===== config.mk =====
export PLATFORM = asap7
export DESIGN_NAME = pipelined_cla_adder
export DESIGN_NICKNAME = d
export VERILOG_FILES = /design/src/rtl/pipelined_cla_adder.sv
export SDC_FILE = /design/constraint.sdc
export NUM_CORES = 1
export LEC_CHECK = 0
export ABC_AREA = 1
export BUFFER_PORTS_ARGS = -buffer_cell BUFx2_ASAP7_75t_R
export CORE_MARGIN = 1.5
export CORE_UTILIZATION = 45
export CORNER = TC
export CTS_BUF_LIST = BUFx8_ASAP7_75t_R
export DETAILED_ROUTE_END_ITERATION = 7
export GPL_TIMING_DRIVEN = 0
export PLACE_DENSITY = 0.74
export SKIP_LAST_GASP = 1
export SLEW_MARGIN = 15
export SYNTH_ARGS = -nofsm -noshare
export SYNTH_HDL_FRONTEND = slang
export SYNTH_SLANG_ARGS = --single-unit

===== constraint.sdc =====
# times in ps, capacitances in fF
create_clock -name clk -period 638 [get_ports clk]
set_input_delay 95.7 -clock clk [delete_from_list [all_inputs] [get_ports clk]]
set_output_delay 95.7 -clock clk [all_outputs]
set_load 1 [all_outputs]

===== src/rtl/pipelined_cla_adder.sv =====
// pipelined_cla_adder: segmented, pipelined carry-lookahead adder/subtractor with valid/ready flow control
module pipelined_cla_adder #(
  parameter int WIDTH = 16,
  parameter int SEG   = 4
) (
  input  logic             clk,
  input  logic             rst_n,
  input  logic             in_valid,
  output logic             in_ready,
  input  logic [WIDTH-1:0] A,
  input  logic [WIDTH-1:0] B,
  input  logic             Cin,
  input  logic             sub,
  output logic             out_valid,
  input  logic             out_ready,
  output logic [WIDTH-1:0] Sum,
  output logic             Cout,
  output logic             Ovf
);
  localparam int STAGES = WIDTH / SEG;

  logic              adv;
  logic [STAGES-1:0] v_q, c_q, v_i, c_i, c_d;
  logic              o_q, o_d;
  logic [WIDTH-1:0]  a_q [STAGES];
  logic [WIDTH-1:0]  b_q [STAGES];
  logic [WIDTH-1:0]  s_q [STAGES];
  logic [WIDTH-1:0]  a_i [STAGES];
  logic [WIDTH-1:0]  b_i [STAGES];
  logic [WIDTH-1:0]  s_i [STAGES];
  logic [WIDTH-1:0]  s_d [STAGES];
  logic [SEG+1:0]    r;

  // returns {carry out, carry into top bit, segment sum} using flattened lookahead terms
  function automatic logic [SEG+1:0] cla(input logic [SEG-1:0] a, input logic [SEG-1:0] b, input logic ci);
    logic [SEG-1:0] g, p;
    logic [SEG:0]   c;
    logic           t, pp;
    g = a & b;
    p = a ^ b;
    c = '0;
    c[0] = ci;
    for (int j = 0; j < SEG; j++) begin
      t  = g[j];
      pp = p[j];
      for (int m = j - 1; m >= 0; m--) begin
        t  = t | (pp & g[m]);
        pp = pp & p[m];
      end
      c[j+1] = t | (pp & ci);
    end
    return {c[SEG], c[SEG-1], p ^ c[SEG-1:0]};
  endfunction

  assign adv       = !out_valid || out_ready;
  assign in_ready  = adv;
  assign out_valid = v_q[STAGES-1];
  assign Sum       = s_q[STAGES-1];
  assign Cout      = c_q[STAGES-1];
  assign Ovf       = o_q;

  // per-stage inputs (entry stage from ports, later stages from skew registers) and segment results
  always_comb begin
    r      = '0;
    c_d    = '0;
    o_d    = 1'b0;
    a_i[0] = A;
    b_i[0] = sub ? ~B : B;
    c_i[0] = sub | Cin;
    s_i[0] = '0;
    v_i[0] = in_valid;
    for (int k = 1; k < STAGES; k++) begin
      a_i[k] = a_q[k-1];
      b_i[k] = b_q[k-1];
      c_i[k] = c_q[k-1];
      s_i[k] = s_q[k-1];
      v_i[k] = v_q[k-1];
    end
    for (int k = 0; k < STAGES; k++) begin
      r                     = cla(a_i[k][k*SEG +: SEG], b_i[k][k*SEG +: SEG], c_i[k]);
      s_d[k]                = s_i[k];
      s_d[k][k*SEG +: SEG]  = r[SEG-1:0];
      c_d[k]                = r[SEG+1];
      if (k == STAGES - 1) o_d = r[SEG+1] ^ r[SEG];
    end
  end

  // whole pipeline advances together; everything holds while the output is stalled
  always_ff @(posedge clk or negedge rst_n) begin
    if (!rst_n) begin
      v_q <= '0;
      c_q <= '0;
      o_q <= 1'b0;
      for (int k = 0; k < STAGES; k++) begin
        a_q[k] <= '0;
        b_q[k] <= '0;
        s_q[k] <= '0;
      end
    end else if (adv) begin
      v_q <= v_i;
      c_q <= c_d;
      o_q <= o_d;
      for (int k = 0; k < STAGES; k++) begin
        a_q[k] <= a_i[k];
        b_q[k] <= b_i[k];
        s_q[k] <= s_d[k];
      end
    end
  end
endmodule


==> results.yml, run 1 <==
worst_setup_path:
  path_class: "reg -> out"
  worst-path-max-fanout: 10
  required_ps: 542
  rr_endpoint: "b_i[46]"
  reg2reg_setup_slack_ps: 370
  crit_path_end_kind: "primary output"
  worstPathArrival_ps: 306
  r2r-start: "v_q[3]"
  worst_setup_path_start_kind: "register"
  r2r_cells: 5
cts:
  clock_latency_ps: 55
  clockBufferDepth: 2
  root_buffer: "BUFx8"
  numCtsBuffers: 9
  cts_max_level: 3
  tritoncts: "done"
  postCtsSetupBuffers: 0
  hold_buffers: 0
  clkSlewWorstSetupHoldPaths_ps: 18
  clock-sinks: 97
  cts_resized: 0
sta:
  drv_slew: 0
  rsz0062_at_grt: "false"
  relSlewSlack_pct: 65.12
  max_freq_ghz: 2.490
  fin_worst_skew_ps: 4.197
  setup_viol: 0
  tightestPinTransition_ps: 111.6
  tns_ps: 0
  layout_min_cycle_time_ps: 401.6
  fin_crit_sh_pct: 62.94
  hold_viol: 0
global_route:
  grt_pass1_wl_um: 2057
  first_global_vias: 4013
  grt.total_usage_pct: 6.681
  grt_max_degree: 34
  gr-total-overflow: 0
final_layout:
  seq_area_um2: 36.77
  num-fill-cells: 798
  fin_util_pct: 55.31
  syn_to_final_growth_pct: 19.57
  multi_input_area_um2: 28.50
  drive_gt1_share_pct: 23.45
  antenna_cells: 0
  layout.nets: 658
logic_synthesis:
  synth-compound-area-share_pct: 20.41
  syn_inst: 445
  synth-xor-area-share_pct: 6.272
  synthSimpleGateAreaFrac_pct: 11.39
  avgSynthCellArea_um2: 0.1562
  synth-seq-cells: 97
  synth_area_um2: 69.50
  synthAdderAreaFrac_pct: 2.937
  yosysWarnings: 1
  synth_cell_types: 26
  ys_seq_area_share_pct: 52.91
  synth_comb_area_leader: "compound AO/OA/AOI/OAI gates"
job:
  maxCapViolCount: 0
pwr:
  ir_worst_vdd_mv: 2.180
  p_per_area_nw_per_um2: 10080
  p_int_mw: 0.5272
  combPwrFrac_pct: 44.1
  switchingPower_mw: 0.3107
  sw_frac_of_total_pct: 37.08
  p_leak_nw: 48.08
  clockPowerShare_pct: 13.6
  seq_power_share_pct: 42.3
place:
  gp_congestion: 0.5419
  hpwl_um: 989.8
  io_buffers: 56
status:
  status: "finished, final reports clean"
detailed_routing:
  drtIter0Drc: 77
  antenna_left: 0
  vias: 4342
  drc: 0
  wl_per_cell_um: 1.801
  viasPerCell: 6.168
  drtPass1Iterations: 3
  routed_wl_um: 1268
min_path:
  hold_path.class: "in -> async"
floorplanning:
  die_y_um: 15.43
  num_rows: 45
  dieArea_um2: 238.0
  ios: 58
  die_w_um: 15.43
  start_util_pct: 46.26
  coreArea_um2: 150.2
Yosys cell counts, drive strengths merged:
| cell type | n | area, um^2 |
|---|---|---|
| OA22 | 1 | 0.1458 |
| OA21 | 3 | 0.3062 |
| AND4 | 1 | 0.1021 |
| BUF | 25 | 1.910 |
| OAI22 | 3 | 0.4374 |
| AND2 | 15 | 1.312 |
| DFFASRHQN | 97 | 36.77 |
| FA | 10 | 2.041 |
| NOR2 | 61 | 5.395 |
| XOR2 | 25 | 4.039 |
| TIEHI | 1 | 0.04374 |
| AO22 | 2 | 0.2624 |
| XNOR2 | 2 | 0.3208 |
| OA211 | 1 | 0.1166 |
| AOI221 | 1 | 0.2041 |
| OR2 | 1 | 0.08748 |
| OAI21 | 31 | 3.616 |
| AO21 | 96 | 8.398 |
| INV | 52 | 2.274 |
| NAND2 | 11 | 1.021 |
| AOI21 | 6 | 0.6998 |
power by group through the flow:
stage	Sequential [mW]	Combinational [mW]	Clock [mW]
6_report	0.354	0.370	0.114
5_1_grt	0.359	0.391	0.120
4_1_cts	0.354	0.372	0.115
3_5_place_dp	0.359	0.371	0
3_3_place_gp	0.357	0.363	0
2_1_floorplan	0.350	0.307	0
stage by stage:
step | power (mW) | hold WS (ps) | cell area (um^2) | worst slack, ps | std cells
after floorplan | 0.6573 | 54.67 | 73.70 | 323.7 | 541
after global placement | 0.7202 | 56.42 | 80.41 | 253.8 | 687
after detailed placement | 0.7295 | 56.89 | 81.06 | 251.6 | 689
after CTS | 0.8410 | 50.74 | 83.11 | 237.0 | 704
after global routing | 0.8694 | 51.19 | 83.11 | 226.0 | 704
final | 0.8380 | 47.98 | 83.11 | 236.4 | 704
critical path, cell delays in order (launching register included):
cell and delay (ps):
DFFASRHQNx1 67, NOR2x2 29, INVx1 27, BUFx2 43
BUFx2 49, BUFx2 30
state kept, by name, indices dropped and copies added, names as in the netlist:
signal  count
v_q         4
Ovf         1
s_d        24
b_i        24
c_q         4
Sum        16
a_i        24
placed cells by master, fill, tap and decap left out, drive strengths merged:
master and instances:
OA21 3, OR2 1, OA211 1, AOI221 1
NAND2 11, AND2 15, OA22 1, XOR2 25
AND4 1, OAI22 3, OAI21 31, FA 10
AOI21 6, AO21 96, NOR2 61, BUF 93
AO22 2, XNOR2 2, DFFASRHQN 97, TIEHI 97
INV 57
area by class of cell:
class                   count  area share [%]
inverters                  52           2.737
clock buffers              10           2.105
repair buffers             58           5.702
clock inverters             5          0.3509
flip-flops and latches     97           44.25
well taps                  90           3.158
tie cells                  97           5.105
plain buffers              25           2.298
multi-input cells         270           34.30
logic make-up after synthesis:
family | count (synthesis)
compound gates | 144
flops | 97
simple gates | 89
xor+xnor | 27
other cells | 1
fa+ha+maj | 10
buf+inv | 77
per-layer routing:
layer | share of wire (%) | routed length, um | track usage (%) | vias up
M3 | 51 | 648 | 13.65 | 250
M4 | 8.0 | 102 | 1.981 | 35
M7 | 0 | 0 | 0 | -
M6 | 0 | 0 | 0 | 0
M1 | - | - | - | 1625
M5 | 2.8 | 36 | 1.883 | 0
M2 | 38 | 480 | 15.01 | 2432
worst max-delay path by stage:
stage / startpoint / to / slack [ps]
after floorplan: sub / s_d[33] / 324
after global placement: out_ready / in_ready / 254
after detailed placement: out_ready / in_ready / 252
after CTS: v_q[3] / in_ready / 237
after global routing: v_q[3] / in_ready / 226
final: v_q[3] / in_ready / 236
Power figures use the tool's default switching activity.
==> run 2: changes to the inputs <==
--- a/config.mk
+++ b/config.mk
@@ -5,7 +5,7 @@
 export SDC_FILE = /design/constraint.sdc
 export NUM_CORES = 1
 export LEC_CHECK = 0
-export ABC_AREA = 1
+export ABC_AREA = 0
 export BUFFER_PORTS_ARGS = -buffer_cell BUFx2_ASAP7_75t_R
 export CORE_MARGIN = 1.5
 export CORE_UTILIZATION = 45
@@ -13,7 +13,7 @@
 export CTS_BUF_LIST = BUFx8_ASAP7_75t_R
 export DETAILED_ROUTE_END_ITERATION = 7
 export GPL_TIMING_DRIVEN = 0
-export PLACE_DENSITY = 0.74
+export PLACE_DENSITY = 0.76
 export SKIP_LAST_GASP = 1
 export SLEW_MARGIN = 15
 export SYNTH_ARGS = -nofsm -noshare
==> constraint.sdc (replaced) <==
# times in ps, capacitances in fF
create_clock -name clk -period 350 [get_ports clk]
set_input_delay 52.5 -clock clk [delete_from_list [all_inputs] [get_ports clk]]
set_output_delay 52.5 -clock clk [all_outputs]
set_load 1 [all_outputs]
==> results.yml, run 2 <==
logic_synthesis:
  syn_inst: 434
  synth_area_um2: 70.41
  synth-async-reset-ratio_pct: 100.0
  synth-compound-area-share_pct: 17.46
  ys_seq_area_share_pct: 52.23
  synth_flop_cell: "DFFASRHQNx1"
  synth_top_area_share_pct: 52.23
  synth.largest_area_cell: "DFFASRHQNx1"
  synth_cell_types: 31
  synthSimpleGateAreaFrac_pct: 13.69
  synth_commonest_cells: "DFFASRHQNx1, AND2x2, AO21x1, AOI21x1, INVx1"
  synthTopCellsByArea: "DFFASRHQNx1, AND2x2, AOI21x1"
  yosysMostFrequentCell: "DFFASRHQNx1"
  yosysWarnings: 1
  synthAdderAreaFrac_pct: 4.577
  avgSynthCellArea_um2: 0.1622
  synth-xor-area-share_pct: 7.124
  synth-seq-cells: 97
  synth_comb_area_leader: "compound AO/OA/AOI/OAI gates"
sta:
  fin_crit_sh_pct: 90.00
  setup_viol: 0
  tightestPinTransition_ps: 119.1
  drv_slew: 0
  tns_ps: 0
  layout_min_cycle_time_ps: 315.0
  fin_worst_skew_ps: 4.042
  relSlewSlack_pct: 62.77
  holdWs_ps: 8.510
  hold_viol: 0
  max_freq_ghz: 3.175
  rsz0062_at_grt: "false"
final_layout:
  antenna_cells: 0
  num-fill-cells: 781
  fin_util_pct: 55.57
  instances_no_fill: 694
  drive_gt1_share_pct: 36.42
  layout.nets: 647
  final_cell_mix: "DFFASRHQNx1, TIEHIx1, BUFx2, AND2x2, AO21x1"
  syn_to_final_growth_pct: 19.61
detailed_routing:
  antenna_left: 0
  viasPerCell: 6.215
  routed_wl_um: 1230
  wl_per_cell_um: 1.772
  drtIter0Drc: 100
  drtPass1Iterations: 4
  drc: 0
  vias: 4313
place:
  gp_congestion: 0.5308
  hpwl_um: 950.6
  dp_cells: 679
  io_buffers: 57
worst_setup_path:
  rr_endpoint: "Sum[15]"
  worst-path-max-fanout: 19
  critPathTopFamily: "buffers and inverters"
  crit_start: "v_q[3]"
  worstPathArrival_ps: 263
  r2r_cells: 6
  max_stage_delay_ps: 64
  worst_setup_path_start_kind: "register"
  slowest_stage: "DFFASRHQNx1"
  r2r-start: "a_i[12]"
  crit_chain: "NOR2x1 -> INVx1 -> BUFx2 -> BUFx2"
  required_ps: 298
  crit_path_end_kind: "primary output"
  path_common_cell: "BUFx2"
  reg2reg_setup_slack_ps: 58
  path_buf_inv: 3
  path_class: "reg -> out"
floorplanning:
  start_util_pct: 46.46
  ios: 58
  num_rows: 45
  die_y_um: 15.51
  die_w_um: 15.51
  dieArea_um2: 240.5
  coreArea_um2: 151.6
global_route:
  grt_max_degree: 37
  grt.total_usage_pct: 6.562
  first_global_vias: 4179
  grt_pass1_wl_um: 2072
  gr-total-overflow: 0
job:
  maxCapViolCount: 0
min_path:
  hold_path.class: "in -> async"
cts:
  cts_resized: 0
  cts_max_level: 3
  clockBufferDepth: 2
  clock-sinks: 97
  tritoncts: "done"
  numCtsBuffers: 9
  clkSlewWorstSetupHoldPaths_ps: 20
  root_buffer: "BUFx8"
  clock_latency_ps: 56
status:
  status: "finished, final reports clean"
pwr:
  p_per_area_nw_per_um2: 17640
  p_leak_nw: 51.72
  ir_worst_vdd_mv: 4.051
  power_mw: 1.485
==> run 2: cell count changes in the layout (fill, tap and decap cells not counted), sizes merged, moves of 3 or more <==
cell   previous run  this run
AND2             15        55
AO21             96        41
AOI21             6        40
BUF              93        90
INV              57        46
MAJ               0         9
NAND2            11        19
NOR2             61        30
OA21              3        19
OAI21            31         2
OAI22             3         0
XNOR2             2        14
XOR2             25        17
==> run 2: per-layer routing <==
| layer | global-route usage (%) | share of wire, % | vias up | wire length (um) |
|---|---|---|---|---|
| M5 | 1.808 | 2.9 | 0 | 36 |
| M7 | 0 | 0 | - | 0 |
| M2 | 14.94 | 38 | 2458 | 467 |
| M1 | - | - | 1592 | - |
| M4 | 1.940 | 8.2 | 43 | 101 |
| M3 | 13.28 | 51 | 220 | 624 |
| M6 | 0 | 0 | 0 | 0 |
==> run 2: worst max path at each step <==
stage                          end  slack (ps)  depth (start not counted)
after floorplan            s_d[35]          26                          9
after global placement     s_d[35]         -19                         10
after detailed placement   s_d[35]         -22                         10
after CTS                 in_ready          15                          5
after global routing      in_ready          20                          4
final                     in_ready          35                          4
==> run 2: final cells by class <==
class,count,area [um^2],share of cell area [%]
Sequential cell,97,36.77,43.66
Multi-Input combinational cell,274,30.17,35.82
Timing Repair Buffer,59,4.811,5.713
Tie cell,97,4.243,5.038
Tap cell,90,2.624,3.116
Inverter,39,1.720,2.043
Buffer,22,1.633,1.939
Clock buffer,9,1.575,1.870
Clock inverter,7,0.6707,0.7964
==> run 2: kinds of logic after synthesis <==
logic type               count (synthesis)
flip-flops                              97
AND/OR/NAND/NOR                        110
XOR/XNOR                                31
other                                    1
AO/OA/AOI/OAI                          114
buffers and inverters                   62
adder cells (fa/ha/maj)                 19
==> run 2: where the power goes <==
part / total [mW] / leakage (nW) / internal [mW] / switching (mW)
combinational: 0.616 / 31.1 / 0.332 / 0.284
sequential: 0.647 / 17.6 / 0.535 / 0.112
clock: 0.222 / 2.97 / 0.0992 / 0.123
==> run 2: through the flow <==
stage          area (um^2)  setup WS (ps)
2_1_floorplan        74.61          25.94
3_3_place_gp         81.39         -19.27
3_5_place_dp         82.04         -21.83
4_1_cts              84.29          14.60
5_1_grt              84.21          19.58
6_report             84.21          35.00
==> run 2: repair_timing <==
| item | CTS | global route |
|---|---|---|
| setup endpoints to repair | 0 | 1 |
| setup buffers | 0 | 0 |
| hold buffers | 0 | 0 |
